===== config.mk =====
export PLATFORM = ihp-sg13g2
export DESIGN_NAME = exec_control_md
export DESIGN_NICKNAME = d
export VERILOG_FILES = /design/src/rtl/exec_control_md.sv
export SDC_FILE = /design/constraint.sdc
export NUM_CORES = 1
export LEC_CHECK = 0
export ABC_AREA = 0
export BUFFER_PORTS_ARGS = -buffer_cell sg13g2_buf_2
export CORE_MARGIN = 25
export CORE_UTILIZATION = 49
export CTS_BUF_LIST = sg13g2_buf_16
export DETAILED_ROUTE_END_ITERATION = 10
export PLACE_DENSITY = 0.68
export SYNTH_ARGS = -nofsm -noshare
export SYNTH_HDL_FRONTEND = slang
export SYNTH_SLANG_ARGS = --single-unit

===== constraint.sdc =====
create_clock -name clk -period 3.5 [get_ports clk]
set_input_delay 0.7 -clock clk [delete_from_list [all_inputs] [get_ports clk]]
set_output_delay 0.7 -clock clk [all_outputs]
set_load 0.005 [all_outputs]

===== src/rtl/exec_control_md.sv =====
// Execute-stage control: ALU control decode plus an iterative MUL/SDIV/UDIV engine.
// Multi-cycle ops hold in_ready low while the engine runs one step per clock.
module exec_control_md #(
    parameter int WIDTH = 64,
    parameter int CNT_W = 7
) (
    input  logic             clk,
    input  logic             reset,
    input  logic             in_valid,
    output logic             in_ready,
    input  logic [1:0]       alu_op,
    input  logic [10:0]      opcode,
    input  logic [5:0]       shamt,
    input  logic [WIDTH-1:0] op_a,
    input  logic [WIDTH-1:0] op_b,
    output logic [3:0]       alu_control,
    output logic             ctl_valid,
    output logic [WIDTH-1:0] md_result,
    output logic             md_valid,
    output logic             stall
);

    localparam logic [3:0]  ALU_ADD    = 4'b0010;
    localparam logic [3:0]  ALU_PASS_B = 4'b0111;
    localparam logic [3:0]  ALU_LSL    = 4'b1000;
    localparam logic [3:0]  ALU_LSR    = 4'b1001;
    localparam logic [10:0] OPC_MUL    = 11'b10011011000;
    localparam logic [10:0] OPC_DIV    = 11'b10011010110;

    typedef enum logic [1:0] {IDLE, BUSY, DONE} state_t;

    state_t           state, state_nxt;
    logic [CNT_W-1:0] cnt;
    logic [WIDTH-1:0] acc, x, y;
    logic             is_div, div0, neg;

    logic [3:0]       dec_ctl;
    logic             dec_mul, dec_div, dec_sdiv;
    logic             transfer, start_md, start_sc;

    logic [WIDTH:0]   r_sh;
    logic [WIDTH-1:0] step_acc, step_x, step_y, fix_res;

    assign in_ready = (state != BUSY);
    assign stall    = ~in_ready;
    assign md_valid = (state == DONE);
    assign transfer = in_valid & in_ready;
    assign start_md = transfer & (dec_mul | dec_div);
    assign start_sc = transfer & ~(dec_mul | dec_div);

    always_comb begin
        dec_ctl  = ALU_ADD;
        dec_mul  = 1'b0;
        dec_div  = 1'b0;
        dec_sdiv = 1'b0;
        case (alu_op)
            2'b00: dec_ctl = ALU_ADD;
            2'b01: dec_ctl = ALU_PASS_B;
            2'b11: dec_ctl = opcode[0] ? ALU_LSL : ALU_LSR;
            default: begin
                if (opcode == OPC_MUL) begin
                    dec_mul = 1'b1;
                end else if (opcode == OPC_DIV && shamt == 6'h02) begin
                    dec_div  = 1'b1;
                    dec_sdiv = 1'b1;
                end else if (opcode == OPC_DIV && shamt == 6'h03) begin
                    dec_div = 1'b1;
                end else begin
                    dec_ctl = {1'b0, opcode[9], opcode[3], opcode[8]};
                end
            end
        endcase
    end

    always_comb begin
        state_nxt = state;
        case (state)
            IDLE:    if (start_md) state_nxt = BUSY;
            BUSY:    if (cnt == '0) state_nxt = DONE;
            DONE:    state_nxt = start_md ? BUSY : IDLE;
            default: state_nxt = IDLE;
        endcase
    end

    // Divide: acc is the partial remainder, x shifts the dividend out and the
    // quotient in, y is the divisor. Multiply: acc accumulates, x << and y >>.
    always_comb begin
        r_sh     = {acc, x[WIDTH-1]};
        step_acc = acc;
        step_x   = x;
        step_y   = y;
        if (is_div) begin
            if (r_sh >= {1'b0, y}) begin
                step_acc = r_sh[WIDTH-1:0] - y;
                step_x   = {x[WIDTH-2:0], 1'b1};
            end else begin
                step_acc = r_sh[WIDTH-1:0];
                step_x   = {x[WIDTH-2:0], 1'b0};
            end
        end else begin
            step_acc = acc + (y[0] ? x : '0);
            step_x   = x << 1;
            step_y   = y >> 1;
        end
        if (!is_div)   fix_res = step_acc;
        else if (div0) fix_res = '0;
        else if (neg)  fix_res = -step_x;
        else           fix_res = step_x;
    end

    always_ff @(posedge clk) begin
        if (reset) begin
            state       <= IDLE;
            alu_control <= ALU_ADD;
            ctl_valid   <= 1'b0;
            md_result   <= '0;
            cnt         <= '0;
            acc         <= '0;
            x           <= '0;
            y           <= '0;
            is_div      <= 1'b0;
            div0        <= 1'b0;
            neg         <= 1'b0;
        end else begin
            state     <= state_nxt;
            ctl_valid <= start_sc;
            if (start_sc) alu_control <= dec_ctl;
            if (start_md) begin
                is_div <= dec_div;
                div0   <= (op_b == '0);
                neg    <= dec_sdiv & (op_a[WIDTH-1] ^ op_b[WIDTH-1]);
                cnt    <= CNT_W'(WIDTH - 1);
                acc    <= '0;
                // SDIV runs on magnitudes; the sign is restored at the last step
                x      <= (dec_sdiv && op_a[WIDTH-1]) ? -op_a : op_a;
                y      <= (dec_sdiv && op_b[WIDTH-1]) ? -op_b : op_b;
            end else if (state == BUSY) begin
                acc <= step_acc;
                x   <= step_x;
                y   <= step_y;
                cnt <= cnt - 1'b1;
                if (cnt == '0) md_result <= fix_res;
            end
        end
    end

endmodule


===== ihp-sg13g2_excerpts/config.mk =====
# Excerpt of ihp-sg13g2/config.mk
# A value set with ?= is a default, which the design's own settings replace.
export DONT_USE_CELLS += \
sg13g2_lgcp_1 \
sg13g2_sighold \
sg13g2_slgcp_1 \
sg13g2_dfrbp_2
export CORE_MARGIN ?= 17.5
export PLACE_DENSITY ?= 0.65
export MIN_ROUTING_LAYER    ?= Metal2
export MAX_ROUTING_LAYER    ?= Metal5

===== ihp-sg13g2_excerpts/tech.lef =====
# Excerpt of ihp-sg13g2/lef/sg13g2_tech.lef
LAYER Metal1
  TYPE ROUTING ;
  DIRECTION HORIZONTAL ;
  PITCH 0.42 ;
  WIDTH 0.16 ;
END Metal1
LAYER Metal2
  TYPE ROUTING ;
  DIRECTION VERTICAL ;
  PITCH 0.48 ;
  WIDTH 0.20 ;
END Metal2
LAYER Metal3
  TYPE ROUTING ;
  DIRECTION HORIZONTAL ;
  PITCH 0.42 ;
  WIDTH 0.20 ;
END Metal3
LAYER Metal4
  TYPE ROUTING ;
  DIRECTION VERTICAL ;
  PITCH 0.48 ;
  WIDTH 0.20 ;
END Metal4
LAYER Metal5
  TYPE ROUTING ;
  DIRECTION HORIZONTAL ;
  PITCH 0.42 ;
  WIDTH 0.20 ;
END Metal5
# Excerpt of ihp-sg13g2/lef/sg13g2_stdcell.lef
SITE CoreSite
  CLASS CORE ;
  SIZE 0.48 BY 3.78 ;
END CoreSite

===== ihp-sg13g2_excerpts/setRC.tcl =====
# Excerpt of ihp-sg13g2/setRC.tcl
# Resistance in kohm and capacitance in pF, per um of wire. Final timing uses extracted values instead.
set_layer_rc -layer Metal2 -resistance 2.53519E-03 -capacitance 1.69121E-04
set_layer_rc -layer Metal3 -resistance 1.54329E-03 -capacitance 1.82832E-04
set_layer_rc -layer Metal4 -resistance 6.31424E-04 -capacitance 1.66454E-04
set_layer_rc -layer Metal5 -resistance 6.84051E-04 -capacitance 8.57431E-05
set_wire_rc -signal -resistance 2.07259E-03 -capacitance 1.73072E-04
set_wire_rc -clock -resistance 2.48603E-03 -capacitance 1.44812E-04

===== ihp-sg13g2_excerpts/cells.lib =====
/* Excerpt of the cell library that the flow read, with its values unchanged. Cells: for some kinds
   of gate, the type with the most instances after synthesis of the first run. It also covers part
   of the worst setup path after synthesis of the first run. Delay tables are given for some arcs of
   that path, cut to the rows and columns near its slews and loads. Further tables are examples,
   with their first few index points only. Everything else is left out. */
/* ihp-sg13g2/lib/sg13g2_stdcell_typ_1p20V_25C.lib */
library (sg13g2_stdcell_typ_1p20V_25C) {
  delay_model : table_lookup;
  capacitive_load_unit (1,pf);
  leakage_power_unit : "1pW";
  time_unit : "1ns";
  voltage_unit : "1V";
  nom_temperature : 25;
  nom_voltage : 1.2;
  operating_conditions (sg13g2_stdcell_typ_1p20V_25C) {
    process : 1;
    temperature : 25;
    voltage : 1.2;
  }
  power_lut_template (POWER_7x7ds1) {
    variable_1 : input_transition_time;
    variable_2 : total_output_net_capacitance;
  }
  lu_table_template (TIMING_DELAY_7x7ds1) {
    variable_1 : input_net_transition;
    variable_2 : total_output_net_capacitance;
  }
  cell (sg13g2_a21oi_1) {
    area : 9.072;
    cell_leakage_power : 114.477;
    pin (Y) {
      direction : "output";
      function : "!((A1*A2)+B1)";
      max_capacitance : 0.3;
      timing () {
        related_pin : "A2";
        timing_sense : negative_unate;
        timing_type : combinational;
        cell_fall (TIMING_DELAY_7x7ds1) {
          index_1 ("0.0186, 0.0966");
          index_2 ("0.001, 0.0234");
          values ( \
            "0.0437264, 0.138243", \
            "0.0725252, 0.175583" \
          );
        }
      }
      internal_power () {
        related_pin : "B1";
        rise_power (POWER_7x7ds1) {
          index_1 ("0.0186, 0.0966");
          index_2 ("0.001, 0.0234, 0.039");
          values ( \
            "0.00220478, 0.00264468, 0.0026041", \
            "0.00214634, 0.00240001, 0.00244723" \
          );
        }
      }
    }
    pin (A1) {
      direction : "input";
      capacitance : 0.00301392;
      rise_capacitance : 0.00298592;
      fall_capacitance : 0.00304192;
    }
    pin (A2) {
      direction : "input";
      capacitance : 0.00304949;
      rise_capacitance : 0.00309582;
      fall_capacitance : 0.00300316;
    }
    pin (B1) {
      direction : "input";
      capacitance : 0.00287829;
      rise_capacitance : 0.0029488;
      fall_capacitance : 0.00280779;
    }
  }
  cell (sg13g2_buf_4) {
    area : 14.5152;
    pin (X) {
      direction : "output";
      function : "A";
      max_capacitance : 1.2;
      timing () {
        related_pin : "A";
        timing_sense : positive_unate;
        timing_type : combinational;
        cell_fall (TIMING_DELAY_7x7ds1) {
          index_1 ("0.0186, 0.0966");
          index_2 ("0.001, 0.0936");
          values ( \
            "0.0624446, 0.126646", \
            "0.0998451, 0.165055" \
          );
        }
      }
    }
    pin (A) {
      direction : "input";
      capacitance : 0.00370215;
      rise_capacitance : 0.0038592;
      fall_capacitance : 0.00354511;
    }
  }
  cell (sg13g2_nand2_1) {
    area : 7.2576;
    cell_leakage_power : 81.2456;
    pin (Y) {
      direction : "output";
      function : "!(A*B)";
      max_capacitance : 0.3;
    }
    pin (A) {
      direction : "input";
      capacitance : 0.00288593;
      rise_capacitance : 0.00292764;
      fall_capacitance : 0.00284422;
    }
    pin (B) {
      direction : "input";
      capacitance : 0.00297812;
      rise_capacitance : 0.00309603;
      fall_capacitance : 0.0028602;
    }
  }
  cell (sg13g2_nand2b_2) {
    area : 14.5152;
    pin (Y) {
      direction : "output";
      function : "!(!A_N*B)";
      max_capacitance : 0.6;
      timing () {
        related_pin : "B";
        timing_sense : negative_unate;
        timing_type : combinational;
        cell_fall (TIMING_DELAY_7x7ds1) {
          index_1 ("0.0186, 0.0966");
          index_2 ("0.001, 0.0468, 0.078");
          values ( \
            "0.0274965, 0.129096, 0.195818", \
            "0.0485484, 0.170376, 0.237851" \
          );
        }
      }
    }
    pin (A_N) {
      direction : "input";
      capacitance : 0.00219968;
      rise_capacitance : 0.00223209;
      fall_capacitance : 0.00216728;
    }
    pin (B) {
      direction : "input";
      capacitance : 0.00561566;
      rise_capacitance : 0.00570838;
      fall_capacitance : 0.00552294;
    }
  }
  cell (sg13g2_nand4_1) {
    area : 10.8864;
    pin (Y) {
      direction : "output";
      function : "!(A*B*C*D)";
      max_capacitance : 0.3;
      timing () {
        related_pin : "C";
        timing_sense : negative_unate;
        timing_type : combinational;
        cell_fall (TIMING_DELAY_7x7ds1) {
          index_1 ("0.0966, 0.174");
          index_2 ("0.001, 0.0234, 0.039");
          values ( \
            "0.10484, 0.287102, 0.410026", \
            "0.122763, 0.31317, 0.436788" \
          );
        }
      }
    }
    pin (A) {
      direction : "input";
      capacitance : 0.00287103;
      rise_capacitance : 0.00290247;
      fall_capacitance : 0.00283958;
    }
    pin (B) {
      direction : "input";
      capacitance : 0.00301034;
      rise_capacitance : 0.00310698;
      fall_capacitance : 0.00291369;
    }
    pin (C) {
      direction : "input";
      capacitance : 0.00302907;
      rise_capacitance : 0.00313842;
      fall_capacitance : 0.00291972;
    }
    pin (D) {
      direction : "input";
      capacitance : 0.00299934;
      rise_capacitance : 0.00312127;
      fall_capacitance : 0.00287742;
    }
  }
  cell (sg13g2_nor2_1) {
    area : 7.2576;
    cell_leakage_power : 82.9235;
    pin (Y) {
      direction : "output";
      function : "!(A+B)";
      max_capacitance : 0.3;
    }
    pin (A) {
      direction : "input";
      capacitance : 0.00304068;
      rise_capacitance : 0.00301218;
      fall_capacitance : 0.00306918;
    }
    pin (B) {
      direction : "input";
      capacitance : 0.00291906;
      rise_capacitance : 0.00299277;
      fall_capacitance : 0.00284534;
    }
  }
  cell (sg13g2_nor4_2) {
    area : 21.7728;
    pin (Y) {
      direction : "output";
      function : "!(A+B+C+D)";
      max_capacitance : 0.6;
      timing () {
        related_pin : "C";
        timing_sense : negative_unate;
        timing_type : combinational;
        cell_rise (TIMING_DELAY_7x7ds1) {
          index_1 ("0.0186, 0.0966");
          index_2 ("0.001, 0.0468");
          values ( \
            "0.0914896, 0.366506", \
            "0.115165, 0.392629" \
          );
        }
      }
    }
    pin (A) {
      direction : "input";
      capacitance : 0.00575888;
      rise_capacitance : 0.00569235;
      fall_capacitance : 0.0058254;
    }
    pin (B) {
      direction : "input";
      capacitance : 0.00571716;
      rise_capacitance : 0.00569981;
      fall_capacitance : 0.0057345;
    }
    pin (C) {
      direction : "input";
      capacitance : 0.00567206;
      rise_capacitance : 0.00570015;
      fall_capacitance : 0.00564397;
    }
    pin (D) {
      direction : "input";
      capacitance : 0.00553397;
      rise_capacitance : 0.00571868;
      fall_capacitance : 0.00534926;
    }
  }
  cell (sg13g2_o21ai_1) {
    area : 9.072;
    cell_leakage_power : 126.64;
    pin (Y) {
      direction : "output";
      function : "!((A1+A2)*B1)";
      max_capacitance : 0.3;
      timing () {
        related_pin : "A2";
        timing_sense : negative_unate;
        timing_type : combinational;
        cell_rise (TIMING_DELAY_7x7ds1) {
          index_1 ("0.0186, 0.0966, 0.174");
          index_2 ("0.001, 0.0234, 0.039");
          values ( \
            "0.0584838, 0.216364, 0.323736", \
            "0.0878974, 0.251992, 0.359716", \
            "0.108542, 0.286795, 0.394957" \
          );
        }
      }
      internal_power () {
        related_pin : "B1";
        rise_power (POWER_7x7ds1) {
          index_1 ("0.0186, 0.0966");
          index_2 ("0.001, 0.0234, 0.039");
          values ( \
            "0.00172614, 0.00224959, 0.00224182", \
            "0.00156982, 0.00200902, 0.00204874" \
          );
        }
      }
    }
    pin (A1) {
      direction : "input";
      capacitance : 0.00337155;
      rise_capacitance : 0.00346418;
      fall_capacitance : 0.00327892;
    }
    pin (A2) {
      direction : "input";
      capacitance : 0.0033406;
      rise_capacitance : 0.00352754;
      fall_capacitance : 0.00315366;
    }
    pin (B1) {
      direction : "input";
      capacitance : 0.00320963;
      rise_capacitance : 0.00329962;
      fall_capacitance : 0.00311964;
    }
  }
  cell (sg13g2_or2_1) {
    area : 9.072;
    pin (X) {
      direction : "output";
      function : "(A+B)";
      max_capacitance : 0.3;
      timing () {
        related_pin : "B";
        timing_sense : positive_unate;
        timing_type : combinational;
        cell_fall (TIMING_DELAY_7x7ds1) {
          index_1 ("0.0186, 0.0966");
          index_2 ("0.001, 0.0234");
          values ( \
            "0.0860163, 0.150795", \
            "0.117977, 0.183621" \
          );
        }
      }
    }
    pin (A) {
      direction : "input";
      capacitance : 0.00246875;
      rise_capacitance : 0.0024593;
      fall_capacitance : 0.00247819;
    }
    pin (B) {
      direction : "input";
      capacitance : 0.00229712;
      rise_capacitance : 0.00234896;
      fall_capacitance : 0.00224527;
    }
  }
}

# After elaboration in Yosys (flattened, before gate mapping)
# Cells that the tools add are included.
dict set report word_totals {
  ff_bits 273
  inputBits 150
  out_inout_bits 72
  elab_cells 89
}
dict set report classes {
  add_sub_neg 6
  order_cmp 1
  n_eq_ne 12
  muxes 35
  bitwise_logic 9
  n_reduce_logical 14
}
# op count
set op_table {}
lappend op_table {{$mux W64} 13}
lappend op_table {{$neg A64 Y64} 3}
lappend op_table {{$ge A65 B64 Y1} 1}
lappend op_table {{$add A64 B64 Y64} 1}
lappend op_table {{$logic_not A64 Y1} 1}
lappend op_table {{$sub A64 B64 Y64} 1}
lappend op_table {{$eq A11 B11 Y1 const B} 2}
lappend op_table {{$mux W1} 13}
lappend op_table {{$eq A6 B2 Y1 const B} 2}
lappend op_table {{$mux W6} 2}
lappend op_table {{$pmux W4 S3} 1}
lappend op_table {{$mux W3} 3}
lappend op_table {{$logic_not A7 Y1} 1}
lappend op_table {{$sub A7 B1 Y7 const B} 1}
lappend op_table {{$pmux W2 S3} 1}
lappend op_table {{$and A1 B1 Y1} 4}
lappend op_table {{$eq A2 B1 Y1 const B} 2}
lappend op_table {{$eq A2 B2 Y1 const B} 2}
lappend op_table {{$logic_and A1 B1 Y1} 4}
lappend op_table {{$logic_not A2 Y1} 2}
lappend op_table {{$mux W2} 2}
lappend op_table {{$ne A2 B1 Y1 const B} 2}
lappend op_table {{$ne A2 B2 Y1 const B} 2}
lappend op_table {{$reduce_and A2 Y1} 2}
lappend op_table {{other kinds (7)} 9}

# Longest topological paths before layout
# Gate-level depths: netlist of the first run.
dict set report logic_depth {
  ltp_word 10
  ltp_mapped 30
  ltp_nobuf 23
}

# Worst setup path before layout of the first run
# OpenSTA, ideal clock, no wires.
dict set report synth_path {
  kind {input-to-reg}
  startpoint {in op_a[1]}
  endpoint {reg x[63]}
  setup_time_ns 0.126
  arrival_time_ns 3.663
  required_time_ns 3.374
  path_slack_ns -0.289
  stages 28
  path_buffers 5
  cell_sequence {or4_1 -> buf_4 -> nor4_2 -> nand4_1 -> nand2b_2 -> or4_1 -> buf_4 -> nor3_2 -> nand2b_2 -> nor3_2 -> nand2b_2 -> or2_1 -> buf_4 -> nor4_2 -> nand3b_1 -> or3_1 -> buf_2 -> nor3_2 -> nor2b_2 -> nand3b_1 -> buf_4 -> nor3_2 -> nand2b_2 -> nor3_2 -> nand2b_2 -> o21ai_1 -> a21oi_1 -> nor3_2}
}
dict set report synth_between {
  elab_chain_cells 3
}
# element line_no
set synth_rtl {}
lappend synth_rtl {{start: declaration} 14} ;# input logic [WIDTH-1:0] op_a,
lappend synth_rtl {{$neg A64 Y64} 135} ;# x <= (dec_sdiv && op_a[WIDTH-1]) ? -op_a : op_a;
lappend synth_rtl {{$mux W64} 135}
lappend synth_rtl {{$mux W64} 128} ;# if (start_md) begin
lappend synth_rtl {{end signal: assignment} 135}
lappend synth_rtl {{end signal: assignment} 139} ;# x <= step_x;
lappend synth_rtl {{end: declaration} 34} ;# logic [WIDTH-1:0] acc, x, y;
# Every way passes these cells.
# A chain may end at the register's enable or synchronous reset.

# Worst setup path in the final report of the first run
dict set report layout_path {
  startpoint {in op_b[3]}
  endpoint {reg y[22]}
}
dict set report layout_between {
  elab_chain_cells 3
}
# element line_no
set layout_rtl {}
lappend layout_rtl {{start: declaration} 15} ;# input logic [WIDTH-1:0] op_b,
lappend layout_rtl {{$neg A64 Y64} 136} ;# y <= (dec_sdiv && op_b[WIDTH-1]) ? -op_b : op_b;
lappend layout_rtl {{$mux W64} 136}
lappend layout_rtl {{$mux W64} 128}
lappend layout_rtl {{end signal: assignment} 136}
lappend layout_rtl {{end signal: assignment} 140} ;# y <= step_y;
lappend layout_rtl {{end: declaration} 34}
# Every way passes these cells.

# Use of the excerpt's cells after synthesis of the first run
# lib_cell count total_area_um2
set synth_cell_usage {}
lappend synth_cell_usage {nand2_1 549 3984.4}
lappend synth_cell_usage {nor2_1 522 3788.5}
lappend synth_cell_usage {a21oi_1 466 4227.6}
lappend synth_cell_usage {o21ai_1 453 4109.6}
lappend synth_cell_usage {or2_1 48 435.5}
lappend synth_cell_usage {buf_4 23 333.8}
lappend synth_cell_usage {nand4_1 23 250.4}
lappend synth_cell_usage {nand2b_2 8 116.1}
lappend synth_cell_usage {nor4_2 6 130.6}
lappend synth_cell_usage {{other types (27)} 2127 32738.2}
lappend synth_cell_usage {{all cells} 4225 50114.7}

# Cell delays on the worst setup path before layout of the first run
# OpenSTA, ideal clock, no wires.
dict set report synth_launch {
  kind {input-to-reg}
  input_arrival_ns 0.7000
}
# lib_cell pins edges in_slew_ns output_load_pF cell_delay_ns out_arrival_ns
set synth_arcs {}
lappend synth_arcs {or4_1 A->X fall->fall 0.0000 0.0036 0.1900 0.8900}
lappend synth_arcs {buf_4 A->X fall->fall 0.0438 0.0113 0.0817 0.9717}
lappend synth_arcs {nor4_2 C->Y fall->rise 0.0248 0.0092 0.1429 1.1146}
lappend synth_arcs {nand4_1 C->Y rise->fall 0.1393 0.0081 0.1740 1.2886}
lappend synth_arcs {nand2b_2 A_N->Y fall->fall 0.1323 0.0080 0.1504 1.4391}
lappend synth_arcs {or4_1 D->X fall->fall 0.0422 0.0036 0.1584 1.5975}
lappend synth_arcs {buf_4 A->X fall->fall 0.0438 0.0114 0.0818 1.6792}
lappend synth_arcs {nor3_2 C->Y fall->rise 0.0248 0.0087 0.0832 1.7624}
lappend synth_arcs {nand2b_2 B->Y rise->fall 0.0910 0.0114 0.0744 1.8368}
lappend synth_arcs {nor3_2 C->Y fall->rise 0.0582 0.0087 0.0935 1.9303}
lappend synth_arcs {nand2b_2 B->Y rise->fall 0.0957 0.0080 0.0668 1.9970}
lappend synth_arcs {or2_1 B->X fall->fall 0.0499 0.0036 0.1062 2.1032}
lappend synth_arcs {{[... 4 more ...]} - - - - - -}
lappend synth_arcs {buf_2 A->X fall->fall 0.0340 0.0114 0.0823 2.7463}
lappend synth_arcs {nor3_2 C->Y fall->rise 0.0313 0.0057 0.0715 2.8178}
lappend synth_arcs {nor2b_2 B_N->Y rise->rise 0.0738 0.0092 0.1298 2.9475}
lappend synth_arcs {nand3b_1 C->Y rise->fall 0.0572 0.0036 0.0884 3.0359}
lappend synth_arcs {buf_4 A->X fall->fall 0.0592 0.0114 0.0892 3.1251}
lappend synth_arcs {nor3_2 C->Y fall->rise 0.0254 0.0087 0.0832 3.2084}
lappend synth_arcs {nand2b_2 B->Y rise->fall 0.0910 0.0111 0.0736 3.2820}
lappend synth_arcs {nor3_2 C->Y fall->rise 0.0574 0.0087 0.0932 3.3752}
lappend synth_arcs {nand2b_2 B->Y rise->fall 0.0956 0.0060 0.0616 3.4368}
lappend synth_arcs {o21ai_1 A2->Y fall->rise 0.0447 0.0031 0.0833 3.5201}
lappend synth_arcs {a21oi_1 A2->Y rise->fall 0.0711 0.0054 0.0828 3.6029}
lappend synth_arcs {nor3_2 C->Y fall->rise 0.0592 0.0014 0.0603 3.6632}
dict set report synth_path_end {
  arrival_time_ns 3.6632
  required_time_ns 3.3737
  path_slack_ns -0.2894
}

==> results of run 1 <==
[timing repair]
| action | 4_1_cts | 5_1_grt |
|---|---|---|
| setup buffers | 391 | 136 |
| setup endpoints to repair | 130 | 176 |
| pin swaps | 91 | 240 |
| resized for setup | 86 | 342 |
[path summary, 6_finish.rpt]
kind | slack, ns | start | endpoint | cells past startpoint
hold / removal | 0.30 | md_result[55] | md_result[55] | 2
setup / recovery | -0.74 | op_b[3] | y[22] | 41
setup reg to reg | -0.35 | acc[14] | md_result[56] | 31
hold reg to reg | 0.30 | md_result[55] | md_result[55] | 2
[state kept, by name (all words and copies together) (netlist names), 2 cells and up]
| signal | flops |
|---|---|
| alu_control | 4 |
| x | 64 |
| acc | 64 |
| y | 64 |
| md_result | 64 |
| cnt | 7 |
| state | 2 |
[critical path, delay by kind of cell]
family / cells / cell delay, ns
xor+xnor: 1 / 0.13
simple gates: 9 / 1.23
compound gates: 1 / 0.13
buf+inv: 30 / 2.16
[Yosys cell counts, drive strengths merged]
cell,number
nand2,549
nor2,522
buf,511
a21oi,466
o21ai,453
xnor2,326
dfrbpq,273
inv,139
nor2b,130
xor2,125
a22oi,118
nor3,103
nand2b,99
nand3,71
and2,68
or2,48
a221oi,43
mux2,34
nor4,33
a21o,31
nand4,23
or4,19
nand3b,14
or3,11
and3,10
and4,5
tiehi,1
[layout make-up]
class                   count  area, µm²  share of cell area
clock inverters             1       5.44           0.0000859
inverters                 139        760              0.0120
clock buffers              50       2270              0.0358
multi-input cells        3301      33100               0.522
flip-flops and latches    273      13400               0.211
repair buffers           1383      11900               0.188
tie cells                 273       1980              0.0313
[where the power goes]
group / switching (W) / internal, W
Combinational: 0.000168 / 0.000109
Clock: 0.00111 / 0.00208
Sequential: 0.00000277 / 0.00423
Total: 0.00128 / 0.00642
[metrics by stage]
| stage | area, µm² | util | worst slack (ns) |
|---|---|---|---|
| 2_1_floorplan | 52100 | - | -0.271 |
| 3_3_place_gp | 56400 | 0.556 | -0.702 |
| 3_5_place_dp | 56400 | 0.556 | -0.722 |
| 4_1_cts | 61600 | 0.608 | -0.303 |
| 5_1_grt | 63400 | 0.625 | -0.985 |
| 6_report | 63400 | 0.625 | -0.738 |
[placed cells by master, fill, tap and decap left out, types with 34 or more instances in the layout]
cell type / Yosys / layout
o21ai_1: 453 / 453
nand2b_1: 91 / 87
a21oi_2: 0 / 86
inv_1: 139 / 138
mux2_1: 34 / 34
nor2b_1: 126 / 121
nor2_1: 522 / 437
dfrbpq_1: 273 / 262
a21oi_1: 466 / 380
xor2_1: 125 / 125
buf_1: 418 / 996
nand2_2: 0 / 40
nand2_1: 549 / 509
tiehi: 1 / 273
nor3_1: 93 / 72
and2_1: 68 / 65
a22oi_1: 118 / 118
or2_1: 48 / 48
a221oi_1: 43 / 43
buf_16: 1 / 65
buf_8: 4 / 39
xnor2_1: 326 / 326
nand3_1: 71 / 71
buf_2: 65 / 324
nor2_2: 0 / 85
[metal layers]
layer,vias to the layer above,global-route usage
Metal2,14800,0.323
Metal5,-,0.000894
Metal4,36,0.0136
Metal1,16300,-
Metal3,1570,0.210
[cells by family after synthesis]
| kind of cell | Yosys count |
|---|---|
| and+or+nand+nor | 1705 |
| AOI/OAI and AO/OA | 1111 |
| buffers and inverters | 650 |
| xor gates and xnor gates | 451 |
| DFF | 273 |
| muxes | 34 |
| other | 1 |
==> results by group, run 1 <==
Global routing
  • Global-route wire length before repair: ~220 mm
  • Total gr overflow: 0
  • Number of global-route vias before repair: 31.2k
  • Pin count of the biggest net entering global routing: 9
  • Total track usage: 0.134
  • Initial antenna violation count: 0

STA
  • Hold Vio Cnt, Final: 0
  • Slew HR: 0.792
  • Max-fanout violation count: 0
  • Slew Limit Fails: 0
  • Slew at the pin closest to its max-slew limit: between 0.5 and 0.6 ns
  • Post-route clock period utilization: 1.21
  • Fmax: around 0.24 GHz
  • Min cycle time layout: roughly 4.2 ns
  • TNS Setup: -24.34 ns
  • Worst hold margin: approximately 0.30 ns
  • RSZ-0062 raised after global routing: true
  • Final WS setup: -0.738 ns
  • Clock Skew: approximately 0.012 ns
  • Final setup viols: 110

Layout
  • # nets final: 5565
  • Post-Layout Cell Count: between 5k and 6k
  • Filler Cell Count: about 5.7k
  • Syn-to-layout area delta: 26.4%
  • Share of layout cells above drive strength 1: 0.135
  • Antenna cells: 0

Yosys
  • Syn. warnings: 1
  • Post-synthesis compound-gate area fraction: 0.212
  • Mux contribution to synthesized area: 0.0123
  • Largest family of logic cells by synthesized area: simple AND/OR/NAND/NOR gates
  • Simple-Gate Fraction of Synth Area: 0.281
  • Synthesized area: 50100 µm²
  • Leading area contributor after synthesis: dfrbpq_1
  • #FFs+latches synth: 273
  • Synth area leaders: dfrbpq_1 27%, xnor2_1 9.4%, a21oi_1 8.4%, o21ai_1 8.2%, nand2_1 8.0%
  • Gate Count Post-Synth: between 4k and 5k
  • Share of the synthesized area in the top cell type: 0.267
  • Distinct cells, synth: 36
  • Avg Cell Area, Syn: 11.9 µm²
  • Post-synthesis sequential area ratio: 0.267
  • Post-synthesis xor/xnor area fraction: 0.131

Placement
  • DP HPWL: between 100 and 150 mm
  • IO Port Bufs: between 200 and 250
  • Gpl congestion: 0.564
  • Placed cells: between 5k and 6k

Hold path
  • Worst hold path class: flop to flop

Worst setup path
  • Worst endpoint required time: roughly 3.7 ns
  • Most used cell, CP: buf_1
  • CP Capture Type: flop
  • Critical Path Source Type: input port
  • Crit Path Max Fanout: 2
  • Kind of critical path: input port to flop
  • Largest stage delay, worst path: between 0.2 and 0.3 ns
  • Worst EP arrival: 4.39 ns
  • Slowest CP cell: or4_1

Drt
  • Wire length on Metal4: 12.6 mm
  • ANT nets after route: 0
  • Uppermost routed layer: Metal5
  • Metal3 wire len: around 62 mm
  • Per-cell routed wire length: approximately 27 µm
  • DRT Wirelength: 145 mm
  • Via-per-instance ratio: approximately 6
  • First-pass DRT Iterations: 6
  • Wire length on Metal2: around 70 mm
  • Post-route DRC violation count: 0
  • Via count: approximately 33k
  • Iter 0 DRT Violations: between 2k and 3k

Pwr
  • P_leak: 2690 nW
  • Pwr dens: approximately 120 nW/µm²
  • Design Power: around 0.0077 W
  • Worst vdd ir: 0.00413 V

CTS
  • CTS clk-pin slew, worst paths: about 0.03 ns
  • CTS tree: done
  • TritonCTS Sinks: ~270
  • Clock latency on the worst-skew pair: ~0.29 ns
  • Max clock buf depth: 3
  • TritonCTS Buffers: 44
  • H-tree depth: 3
  • Hold_buf cts: 0
  • Root Driver: buf_16

Run status
  • Failing checks: negative setup slack
  • Run status: complete, but fails checks

Floorplan
  • Starting Density: 0.495
  • Cell row count: 84
  • Chip width: about 370 µm
  • Well Taps: 0
  • Core area: 101000 µm²
  • Die ar.: around 140000 µm²
  • Die Ht: approximately 370 µm
  • I/O pin count: approximately 220

Flow run
  • Max Cap Viol: 0
Note: power is estimated with default switching activity, not from simulation.
==> inputs of run 2 (changes only) <==
BUFFER_PORTS_ARGS = -buffer_cell sg13g2_buf_4   (was -buffer_cell sg13g2_buf_2)
==> results by group, run 2 (same netlist as run 1, synthesis figures left out) <==
Drt
  • Metal3 wire len: about 64 mm
  • Iter 0 DRT Violations: 2279
  • Wire length on Metal2: between 60 and 70 mm
  • Post-route DRC violation count: 0
  • Wire length on Metal4: approximately 11 mm
  • ANT nets after route: 0
  • Per-cell routed wire length: around 27 µm
  • Via count: around 32k
  • Via-per-instance ratio: around 6
  • First-pass DRT Iterations: 5
  • DRT Wirelength: around 140 mm

CTS
  • Root Driver: buf_16
  • H-tree depth: 3
  • TritonCTS Buffers: 44
  • Clock latency on the worst-skew pair: about 0.29 ns
  • TritonCTS Sinks: ~270
  • Max clock buf depth: 3
  • CTS clk-pin slew, worst paths: 0.02 ns
  • CTS tree: done

Layout
  • Antenna cells: 0
  • # nets final: between 5k and 6k
  • Filler Cell Count: 5670
  • Storage cell area: approximately 13000 µm²
  • Multi-input gate area: around 33000 µm²
  • Share of layout cells above drive strength 1: 0.126
  • Syn-to-layout area delta: 26.6%
  • Commonest non-fill, non-tap cell in the layout: buf_1
  • Post-Layout Cell Count: between 5k and 6k
  • Most frequent cells in the layout: 936 x buf_1, 514 x nand2_1, 473 x nor2_1, 453 x o21ai_1, 393 x a21oi_1

Worst setup path
  • Most used cell, CP: buf_1
  • FF-to-FF path depth: 25
  • Worst endpoint required time: ~3.7 ns
  • CP Capture Type: flop
  • Largest stage delay, worst path: 0.28 ns
  • Kind of critical path: input port to flop
  • Crit Path Max Fanout: 3
  • Worst EP arrival: between 4 and 5 ns
  • Slowest CP cell: or4_1
  • Critical Path Source Type: input port

Flow run
  • Max Cap Viol: 0

Run status
  • Run status: complete, but fails checks
  • Failing checks: negative setup slack

STA
  • Slew Limit Fails: 0
  • Slew at the pin closest to its max-slew limit: 0.829 ns
  • Hold Vio Cnt, Final: 0
  • Post-route clock period utilization: 1.21
  • Min cycle time layout: ~4.2 ns
  • Clock Skew: between 0.01 and 0.015 ns
  • Fmax: roughly 0.24 GHz
  • RSZ-0062 raised after global routing: true
  • Final setup viols: 90
  • Slew HR: 0.669
  • Worst hold margin: about 0.31 ns
  • Final WS setup: -0.744 ns
  • Max-fanout violation count: 0

Placement
  • DP HPWL: approximately 110 mm
  • Placed cells: a little over 5k
  • IO Port Bufs: 221
  • Gpl congestion: between 0.5 and 0.6

Global routing
  • Total track usage: 0.131
  • Initial antenna violation count: 0
  • Number of global-route vias before repair: slightly above 30k
  • Global-route wire length before repair: 212 mm
  • Pin count of the biggest net entering global routing: 9
  • Total gr overflow: 0

Floorplan
  • I/O pin count: roughly 220
  • Chip width: ~370 µm
  • Die ar.: 137000 µm²
  • Cell row count: 84
  • Die Ht: 370 µm
  • Core area: between 100000 and 150000 µm²
  • Well Taps: 0
  • Starting Density: 0.495

Pwr
  • Pwr dens: 122 nW/µm²
  • Worst vdd ir: about 0.0099 V
  • P_leak: ~2700 nW
  • Design Power: between 0.007 and 0.008 W

Hold path
  • WHS Path Cells: 2
  • Worst hold path class: flop to flop
## run 2: cell types whose count changed in the layout (fill, tap and decap cells not counted), moves of 5 or more
cell,before,now
buf_2,324,95
buf_4,9,231
buf_1,996,936
nor2_1,437,473
nor2_2,85,49
a21oi_1,380,393
a21oi_2,86,73
buf_16,65,57
buf_8,39,32
nor2b_1,121,115
nor2b_2,9,15
nand2_1,509,514
nand2_2,40,35
## run 2: worst paths after layout
kind | from | to | slack [ns]
setup / recovery | op_b[1] | y[13] | -0.74
hold / removal | md_result[42] | md_result[42] | 0.31
setup reg to reg | y[0] | md_result[62] | -0.37
hold reg to reg | md_result[42] | md_result[42] | 0.31
## run 2: worst max-delay path, delay by kind of cell
| kind | cells | cell delay, ns |
|---|---|---|
| xor+xnor | 1 | 0.10 |
| compound gates | 1 | 0.08 |
| buf+inv | 38 | 2.77 |
| simple gates | 6 | 0.76 |
## run 2: metrics by stage
| stage | worst slack [ns] | instance area, µm² | util | setup TNS (ns) |
|---|---|---|---|---|
| 6_report | -0.744 | 63400 | 0.626 | -20.51 |
| 5_1_grt | -0.913 | 63400 | 0.626 | -45.52 |
| 4_1_cts | -0.265 | 61600 | 0.608 | -5.41 |
| 3_5_place_dp | -0.634 | 57500 | 0.567 | -45.32 |
| 3_3_place_gp | -0.610 | 57500 | 0.567 | -32.37 |
| 2_1_floorplan | -0.271 | 52100 | - | -1.50 |
## run 2: routing by layer
layer / global-route usage / part of all wire
Metal5: 0.000621 / 0.0021
Metal4: 0.0123 / 0.079
Metal3: 0.213 / 0.44
Metal2: 0.310 / 0.48
## run 2: cell type report
| cell class | count | share of cell area |
|---|---|---|
| clock inverter | 1 | 0.0000858 |
| tie | 273 | 0.0312 |
| multi-input combinational | 3301 | 0.519 |
| clock buffer | 50 | 0.0358 |
| inverter | 139 | 0.0120 |
| sequential | 273 | 0.211 |
| timing repair buffer | 1301 | 0.190 |
## run 2: what timing repair did
item,in CTS,in global routing
hold buffers,0,0
pin swaps,60,162
setup buffers,203,124
gates resized for setup,79,277
setup endpoints to repair,150,179
## run 2: where the power goes
group          internal [W]  switching [W]
Clock               0.00208        0.00110
Sequential          0.00423     0.00000262
Combinational      0.000141       0.000165
